**src/rtl/load_store_unit_if.sv**
```systemverilog
// Bus bundle between the MEM stage / data memory environment and load_store_unit.
// Handshake: a request transfers on a rising edge where req_valid and req_ready
// are both high; the requester must hold all req_* fields stable while
// req_valid is high and req_ready is low. rsp_valid is a one-cycle completion
// pulse with no back-pressure. The mem_* group is the raw data-memory port
// (cs, WR_RD: 1 = read / 0 = write, ADDR, din, dout one cycle after a read).
interface load_store_unit_if #(
    parameter int ADDR_WIDTH = 10
) ();
    logic                  req_valid;
    logic                  req_ready;
    logic                  req_we;
    logic [1:0]            req_size;
    logic                  req_signed;
    logic [ADDR_WIDTH+1:0] req_addr;
    logic [31:0]           req_wdata;
    logic                  rsp_valid;
    logic [31:0]           rsp_rdata;
    logic                  rsp_exc;
    logic                  mem_cs;
    logic                  mem_wr_rd;
    logic [ADDR_WIDTH-1:0] mem_addr;
    logic [31:0]           mem_din;
    logic [31:0]           mem_dout;

    // The unit itself.
    modport slave (
        input  req_valid, req_we, req_size, req_signed, req_addr, req_wdata, mem_dout,
        output req_ready, rsp_valid, rsp_rdata, rsp_exc,
        output mem_cs, mem_wr_rd, mem_addr, mem_din
    );

    // Pipeline plus data memory side.
    modport master (
        output req_valid, req_we, req_size, req_signed, req_addr, req_wdata, mem_dout,
        input  req_ready, rsp_valid, rsp_rdata, rsp_exc,
        input  mem_cs, mem_wr_rd, mem_addr, mem_din
    );
endinterface

```
**src/rtl/load_store_unit.sv**
```systemverilog
// load_store_unit: byte/half/word loads and stores onto a 32-bit word-addressed
// data memory with a 1-cycle registered read. Sub-word stores use a
// read-modify-write. Optional macro LSU_MISALIGN_EXC_EN: misaligned requests
// complete with rsp_exc instead of being silently aligned down.
// dbg_state exposes the FSM state (IDLE=0 RD=1 RESP=2 MRG=3 WR=4 EXC=5).
module load_store_unit #(
    parameter int ADDR_WIDTH = 10,
    parameter int DATA_WIDTH = 32
) (
    input  logic             clk,
    input  logic             rst,
    load_store_unit_if.slave bus,
    output logic [2:0]       dbg_state
);
    typedef enum logic [2:0] {
        IDLE = 3'd0,
        RD   = 3'd1,
        RESP = 3'd2,
        MRG  = 3'd3,
        WR   = 3'd4,
        EXC  = 3'd5
    } state_t;

    state_t                  state_q, state_d;
    logic                    we_q, signed_q;
    logic [1:0]              size_q, off_q;
    logic [ADDR_WIDTH-1:0]   addr_q;
    logic [DATA_WIDTH-1:0]   wdata_q, din_q, rdata_q;

    logic                    accept, misalign;
    logic [1:0]              size_n, off_n;
    logic [4:0]              sh;
    logic [DATA_WIDTH-1:0]   shifted, load_ext, lane_mask, merged;

    assign accept = bus.req_valid & bus.req_ready;

    // Normalise the incoming request: size 11 is a word, misaligned offsets align down.
    always_comb begin
        size_n   = (bus.req_size == 2'b11) ? 2'b10 : bus.req_size;
        misalign = ((size_n == 2'b01) && bus.req_addr[0]) ||
                   ((size_n == 2'b10) && (bus.req_addr[1:0] != 2'b00));
        case (size_n)
            2'b00:   off_n = bus.req_addr[1:0];
            2'b01:   off_n = {bus.req_addr[1], 1'b0};
            default: off_n = 2'b00;
        endcase
    end

    // Lane extraction for loads and lane merge for sub-word stores.
    always_comb begin
        sh       = {off_q, 3'b000};
        shifted  = bus.mem_dout >> sh;
        case (size_q)
            2'b00: begin
                load_ext  = {{24{signed_q & shifted[7]}}, shifted[7:0]};
                lane_mask = 32'h0000_00FF << sh;
            end
            2'b01: begin
                load_ext  = {{16{signed_q & shifted[15]}}, shifted[15:0]};
                lane_mask = 32'h0000_FFFF << sh;
            end
            default: begin
                load_ext  = bus.mem_dout;
                lane_mask = 32'hFFFF_FFFF;
            end
        endcase
        merged = (bus.mem_dout & ~lane_mask) | ((wdata_q << sh) & lane_mask);
    end

    // Next-state logic.
    always_comb begin
        state_d = state_q;
        case (state_q)
            IDLE: begin
                if (accept) begin
`ifdef LSU_MISALIGN_EXC_EN
                    if (misalign)
                        state_d = EXC;
                    else
`endif
                    if (bus.req_we && (size_n == 2'b10))
                        state_d = WR;
                    else
                        state_d = RD;
                end
            end
            RD:      state_d = we_q ? MRG : RESP;
            RESP:    state_d = IDLE;
            MRG:     state_d = WR;
            WR:      state_d = IDLE;
            EXC:     state_d = IDLE;
            default: state_d = IDLE;
        endcase
    end

    // Outputs decoded from state; memory and handshake strobes are masked during reset.
    always_comb begin
        bus.req_ready = (state_q == IDLE) && !rst;
        bus.mem_cs    = ((state_q == RD) || (state_q == WR)) && !rst;
        bus.mem_wr_rd = (state_q != WR);
        bus.mem_addr  = addr_q;
        bus.mem_din   = din_q;
        bus.rsp_valid = ((state_q == RESP) || (state_q == WR) || (state_q == EXC)) && !rst;
`ifdef LSU_MISALIGN_EXC_EN
        bus.rsp_exc   = (state_q == EXC) && !rst;
`else
        bus.rsp_exc   = 1'b0;
`endif
        if (state_q == RESP)
            bus.rsp_rdata = load_ext;
        else if ((state_q == WR) || (state_q == EXC))
            bus.rsp_rdata = '0;
        else
            bus.rsp_rdata = rdata_q;
        dbg_state = state_q;
    end

    // State register, request capture, merge register and held response data.
    always_ff @(posedge clk) begin
        if (rst) begin
            state_q  <= IDLE;
            we_q     <= 1'b0;
            signed_q <= 1'b0;
            size_q   <= 2'b00;
            off_q    <= 2'b00;
            addr_q   <= '0;
            wdata_q  <= '0;
            din_q    <= '0;
            rdata_q  <= '0;
        end else begin
            state_q <= state_d;
            if (accept) begin
                we_q     <= bus.req_we;
                signed_q <= bus.req_signed;
                size_q   <= size_n;
                off_q    <= off_n;
                wdata_q  <= bus.req_wdata;
            end
            // Address only moves for requests that really touch memory.
            if (accept && ((state_d == RD) || (state_d == WR)))
                addr_q <= bus.req_addr[ADDR_WIDTH+1:2];
            if (accept && (state_d == WR))
                din_q <= bus.req_wdata;
            else if (state_q == MRG)
                din_q <= merged;
            if (bus.rsp_valid)
                rdata_q <= bus.rsp_rdata;
        end
    end
endmodule
```
**src/flat_wrapper.sv**
```systemverilog
// flat-port wrapper written by rule: the top's interface ports become plain ports
module load_store_unit_flat 
#(
    parameter int ADDR_WIDTH = 10,
    parameter int DATA_WIDTH = 32
)
  (clk, rst, dbg_state, bus_req_valid, bus_req_we, bus_req_size, bus_req_signed, bus_req_addr, bus_req_wdata, bus_mem_dout, bus_req_ready, bus_rsp_valid, bus_rsp_rdata, bus_rsp_exc, bus_mem_cs, bus_mem_wr_rd, bus_mem_addr, bus_mem_din);
  load_store_unit_if #(.ADDR_WIDTH(ADDR_WIDTH)) bus_i ();
  input  logic clk;
  input  logic rst;
  output logic [2:0] dbg_state;
  input wire logic [$bits(bus_i.req_valid)-1:0] bus_req_valid;
  input wire logic [$bits(bus_i.req_we)-1:0] bus_req_we;
  input wire logic [$bits(bus_i.req_size)-1:0] bus_req_size;
  input wire logic [$bits(bus_i.req_signed)-1:0] bus_req_signed;
  input wire logic [$bits(bus_i.req_addr)-1:0] bus_req_addr;
  input wire logic [$bits(bus_i.req_wdata)-1:0] bus_req_wdata;
  input wire logic [$bits(bus_i.mem_dout)-1:0] bus_mem_dout;
  output wire logic [$bits(bus_i.req_ready)-1:0] bus_req_ready;
  output wire logic [$bits(bus_i.rsp_valid)-1:0] bus_rsp_valid;
  output wire logic [$bits(bus_i.rsp_rdata)-1:0] bus_rsp_rdata;
  output wire logic [$bits(bus_i.rsp_exc)-1:0] bus_rsp_exc;
  output wire logic [$bits(bus_i.mem_cs)-1:0] bus_mem_cs;
  output wire logic [$bits(bus_i.mem_wr_rd)-1:0] bus_mem_wr_rd;
  output wire logic [$bits(bus_i.mem_addr)-1:0] bus_mem_addr;
  output wire logic [$bits(bus_i.mem_din)-1:0] bus_mem_din;
  assign bus_i.req_valid = bus_req_valid;
  assign bus_i.req_we = bus_req_we;
  assign bus_i.req_size = bus_req_size;
  assign bus_i.req_signed = bus_req_signed;
  assign bus_i.req_addr = bus_req_addr;
  assign bus_i.req_wdata = bus_req_wdata;
  assign bus_i.mem_dout = bus_mem_dout;
  assign bus_req_ready = bus_i.req_ready;
  assign bus_rsp_valid = bus_i.rsp_valid;
  assign bus_rsp_rdata = bus_i.rsp_rdata;
  assign bus_rsp_exc = bus_i.rsp_exc;
  assign bus_mem_cs = bus_i.mem_cs;
  assign bus_mem_wr_rd = bus_i.mem_wr_rd;
  assign bus_mem_addr = bus_i.mem_addr;
  assign bus_mem_din = bus_i.mem_din;
  load_store_unit #(.ADDR_WIDTH(ADDR_WIDTH), .DATA_WIDTH(DATA_WIDTH)) u_core (.clk(clk), .rst(rst), .bus(bus_i), .dbg_state(dbg_state));
endmodule
```
**config.mk**
```make
export PLATFORM = asap7
export DESIGN_NAME = load_store_unit_flat
export DESIGN_NICKNAME = d
export VERILOG_FILES = /design/src/rtl/load_store_unit_if.sv /design/src/rtl/load_store_unit.sv /design/src/flat_wrapper.sv
export SDC_FILE = /design/constraint.sdc
export NUM_CORES = 1
export LEC_CHECK = 0
export BUFFER_PORTS_ARGS = -buffer_cell BUFx2_ASAP7_75t_R
export CAP_MARGIN = 20
export CORE_MARGIN = 1.5
export CORE_UTILIZATION = 35
export CORNER = BC
export DETAILED_ROUTE_END_ITERATION = 8
export MAX_ROUTING_LAYER = M5
export SKIP_LAST_GASP = 1
export SYNTH_ARGS = -nofsm -noshare
export SYNTH_HDL_FRONTEND = slang
export SYNTH_SLANG_ARGS = --single-unit
```
**constraint.sdc**
```tcl
# times in ps, capacitances in fF
create_clock -name clk -period 220 [get_ports clk]
set_input_delay 11 -clock clk [delete_from_list [all_inputs] [get_ports clk]]
set_output_delay 11 -clock clk [all_outputs]
set_load 3 [all_outputs]
```
# After elaboration in Yosys (flattened, before gate mapping)

Cells that the tools add are included.
Widths: inputs -> output; s select.

Logic and storage cells: 60
Output and inout bits: 82
Bits in registers: 115
Input port bits: 83

Multiplexer cells: 12
Shift-type cells: 4
Reductions and logical operators: 16
Bitwise operators: 7
Equality and inequality tests: 12

Operator list:

| cell                  | number |
|---|---|
| $mux 32               | 4 |
| $pmux 32 s2           | 2 |
| $and 32x32->32        | 2 |
| $not 32->32           | 1 |
| $or 32x32->32         | 1 |
| $shl 16x5->32 const A | 1 |
| $shl 32x5->32         | 1 |
| $shl 8x5->32 const A  | 1 |
| $shr 32x5->16         | 1 |
| $eq 3x3->1 const B    | 3 |
| $pmux 3 s3            | 1 |
| $eq 3x1->1 const B    | 2 |
| $eq 3x2->1 const B    | 2 |
| $logic_and 1x1->1     | 6 |
| $mux 3                | 2 |
| $logic_or 1x1->1      | 5 |
| $eq 2x1->1 const B    | 2 |
| $eq 2x2->1 const B    | 2 |
| $logic_not 2->1       | 2 |
| $pmux 2 s2            | 1 |
| $and 1x1->1           | 3 |
| $logic_not 3->1       | 1 |
| $ne 3x3->1 const B    | 1 |
| $mux 2                | 1 |
| 3 further kinds       | 3 |

# Depth between registers and ports, before layout

Word-level depth: 10
Depth in mapped cells: 8
Mapped depth without buffers: 5

# Worst setup path before layout

No wires, ideal clock.

Kind: register to output
From: register u_core.off_q[0]
To: output port bus_rsp_rdata[8]
Path slack: 23.3 ps
Cell stages (with the launch flop): 8
Buffers on the path: 3
Required time: 209.0 ps
Arrival: 185.7 ps
Cell sequence: DFFHQNx1 > BUFx4f > BUFx2 > AND4x1 > BUFx2 > AOI22x1 > OA211x2 > OAI22x1

Longest elaborated chain between the ends: 4

Ends and longest elaborated chain:

| what                   | line                   | source |
|---|---|---|
| start, declared        | load_store_unit.sv:26  | `logic [1:0] size_q, off_q;` |
| start signal, assigned | load_store_unit.sv:136 | `off_q <= off_n;` |
| $shr 32x5->16 (*)      | load_store_unit.sv:52  | `shifted = bus.mem_dout >> sh;` |
| $and 1x1->1            | load_store_unit.sv:55  | `load_ext = {{24{signed_q & shifted[7]}}, shifted[7:0]};` |
| $pmux 32 s2 (*)        | load_store_unit.sv:53  | `case (size_q)` |
| $mux 32 (*)            | load_store_unit.sv:109 | `if (state_q == RESP)` |
| end, declared          | flat_wrapper.sv:21     | `output wire logic [$bits(bus_i.rsp_rdata)-1:0] bus_rsp_rdata;` |

Mark *: on every way between the ends. The rest lies on a longest branch, timed or not.

# Worst setup path in the final report

From: register u_core.off_q[0]
To: output port bus_rsp_rdata[14]

Same word-level chain as after synthesis.

==> results_dict.tcl <==
set metrics [dict create \
    status "finished with violations" \
    violations "setup timing" \
    cts_root_buf "BUFx4" \
    cts_tree "done" \
    crit_arrival_ps 273 \
    dp_hpwl_um 2300 \
    cts_buffer_depth 2 \
    routed_wirelength_um 3390 \
    power_density_mw_per_mm2 18100 \
    clk_pin_slew_ps 11 \
    grt_pass1_vias 9024 \
    drv_cap 0 \
    wl_per_cell_um 2.50 \
    grt_util_all_layers 0.132 \
    drt_iter0_drc 289 \
    crit_type "register to output pin" \
    syn_nets 903 \
    critPathMaxFanout 38 \
    cp-start-kind "register" \
    clk_latency_ps 62 \
    worstPathRequired_ps 209 \
    io_pins 165 \
    endpoint_kind "output pin" \
    place_congestion 0.648 \
    num_antenna_cells 0 \
    hp-class "input port to register" \
    grt_overflow 0 \
    period_share 1.29 \
    r2r_slack_ps -5 \
    drive_above_1_share 0.583 \
    die_h_um 19.7 \
    vias 9974 \
    skew_ps 4.05 \
    leakage_nw 97.6 \
    drtAntennaViolNets 0 \
    hold_viol_final 0 \
    worstHoldPathCells 5 \
    cp_slowest_cell "DFFHQNx2" \
    tightestPinTransition_ps 88.2 \
    ys_async_sr_fraction 0 \
    worstPathCellList "BUFx6f, BUFx10, AND4x1, BUFx6f, AOI22x1, OA211x2, OAI22x1, BUFx3" \
    wl_m4_um 389 \
    peakVddDrop_v 0.0119 \
    power.total_w 0.00250 \
    timing.rr.end "u_core.rdata_q[22]" \
    drc 0 \
    synthDistinctLibCells 31 \
    m3_length_um 1610 \
    ys_seq_elements 115 \
    grt_pass1_wl_um 4950 \
    setup_viol 51 \
    syn-instance-count 820 \
    start_util 0.357 \
    synth_ff_type "DFFHQNx1" \
    final.setup.worst_slack_ps -63.9 \
    synth_area_per_cell_um2 0.120 \
    min_from "bus_req_wdata[31]" \
    crit_path_frequent_cell "BUFx6f" \
    hold_end "u_core.bus.mem_din[31]" \
    rsz0062_at_grt "true" \
    yosysWarnings 1 \
    clock-sinks 115 \
    viasPerCell 7.36 \
    nets 1304 \
    reg2reg_from "u_core.off_q[0]" \
    max_stage_delay_ps 43 \
    num_rows 61 \
    wirelength_m2_um 1280 \
    h-tree-depth 4 \
    core_um2 275 \
    place_ws_ps 1.07 \
    syn_to_final_growth_pct 41.1 \
    synth-seq-area-share 0.342 \
    first_pass_iters 4 \
    whs_ps 1.53 \
    syn_area_um2 98.1 \
    fillers 1460 \
    portBuffers 163 \
    timing.fmax_ghz 3.52 \
    period_minus_slack_ps 284 \
    grt_max_degree 65 \
    relSlewSlack 0.724 \
    maxSlewViolCount 0 \
    die_width_um 19.7 \
    fin_util 0.504 \
    ff2ff_path_depth 10 \
    dieArea_um2 390 \
    cts_buffers 17 \
]
[cells in the final DEF (no fill, tap or decap), types with 4 or more instances in the layout]
| master | n |
|---|---|
| AO32x1 | 55 |
| AND2x2 | 24 |
| BUFx10 | 17 |
| OAI22x1 | 8 |
| AOI21x1 | 12 |
| BUFx6f | 12 |
| AO21x1 | 63 |
| INVx5 | 4 |
| NAND2x1 | 78 |
| DFFHQNx1 | 113 |
| INVx1 | 102 |
| BUFx3 | 79 |
| BUFx2 | 364 |
| AND3x1 | 13 |
| OR2x2 | 25 |
| OA21x2 | 70 |
| AOI22x1 | 7 |
| AO221x1 | 13 |
| OR3x1 | 32 |
| OAI21x1 | 9 |
| OA211x2 | 96 |
[where the power goes]
part	internal, W	switching, W
clock network	0.000733	0.000389
logic	0.000279	0.000244
registers	0.000836	0.0000219
[final cells by class]
class	instances	area (µm²)	share of cell area
Clock buffer	25	5.53	0.0399
Clock inverter	6	0.598	0.00432
Tie cell	1	0.0437	0.000316
Sequential cell	115	33.6	0.243
Timing Repair Buffer	458	36.0	0.260
Multi-Input combinational cell	524	54.5	0.394
Tap cell	122	3.56	0.0257
Inverter	104	4.61	0.0333
[flip-flops by register name, indices dropped and copies added (netlist names)]
register and cells:
u_core.bus.mem_addr 10, u_core.bus.mem_din 32, u_core.signed_q 1, u_core.we_q 1
u_core.wdata_q 32, u_core.dbg_state 3, u_core.rdata_q 32, u_core.off_q 2
u_core.size_q 2
[per-stage QoR]
| stage | cell area, µm² | std cells | TNS (ps) |
|---|---|---|---|
| final | 138 | 1355 | -1643 |
| after global routing | 138 | 1355 | -1947 |
| after floorplan | 98.1 | 820 | 0 |
| after detailed placement | 112 | 1066 | 0 |
| after global placement | 112 | 1066 | 0 |
| after CTS | 137 | 1341 | -1691 |
[logic make-up (layout without fill, tap and decap cells)]
family / after synthesis / in the layout / share of synthesized area
AO/OA/AOI/OAI: 335 / 336 / 0.378
buffers and inverters: 181 / 593 / 0.106
flip-flops: 115 / 115 / 0.342
other: 1 / 1 / 0.000446
AND/OR/NAND/NOR: 188 / 188 / 0.174
[cell usage after synthesis (2+ instances only)]
master | instances | area [µm²]
AOI22x1 | 7 | 1.02
OAI22x1 | 8 | 1.17
NAND2x1 | 80 | 7.00
AO221x1 | 13 | 1.90
OR3x1 | 32 | 2.80
DFFHQNx1 | 115 | 33.5
AO21x1 | 64 | 5.60
OA21x2 | 70 | 7.14
BUFx3 | 7 | 0.612
OAI21x1 | 9 | 1.05
OR2x2 | 25 | 2.19
AO32x1 | 55 | 6.42
OA211x2 | 96 | 11.2
AND2x2 | 25 | 2.19
AND4x1 | 2 | 0.204
INVx1 | 103 | 4.51
BUFx2 | 68 | 4.96
AND3x1 | 13 | 1.14
AOI21x1 | 12 | 1.40
OR4x1 | 3 | 0.306
NOR2x1 | 3 | 0.262
[what timing repair did]
action	4_1_cts	5_1_grt
cloned	3	1
resized for setup	42	9
setup endpoints to repair	41	55
hold buffers	216	5
setup buffers	25	8
endpoints found under the hold margin	113	5
pin swaps	23	6
[critical path: cells and delay by family (launching register included)]
family	cells	cell delay, ps
simple gates	1	28
buf+inv	4	71
flops	1	43
compound gates	3	55
[metal layers]
| layer | GRT usage | part of all wire |
|---|---|---|
| M7 | - | 0 |
| M6 | - | 0 |
| M5 | 0.0242 | 0.035 |
| M4 | 0.0352 | 0.11 |
| M3 | 0.201 | 0.47 |
| M2 | 0.232 | 0.38 |
[worst max path at each step]
stage | from | endpoint | slack [ps]
after global placement | u_core.off_q[0] | bus_rsp_rdata[9] | 3
after global routing | u_core.off_q[0] | bus_rsp_rdata[14] | -68
final | u_core.off_q[0] | bus_rsp_rdata[14] | -64
after floorplan | u_core.off_q[0] | bus_rsp_rdata[8] | 23
after detailed placement | u_core.off_q[0] | bus_rsp_rdata[9] | 1
after CTS | u_core.off_q[0] | bus_rsp_rdata[10] | -64
Note: power is estimated with default switching activity, not from simulation.
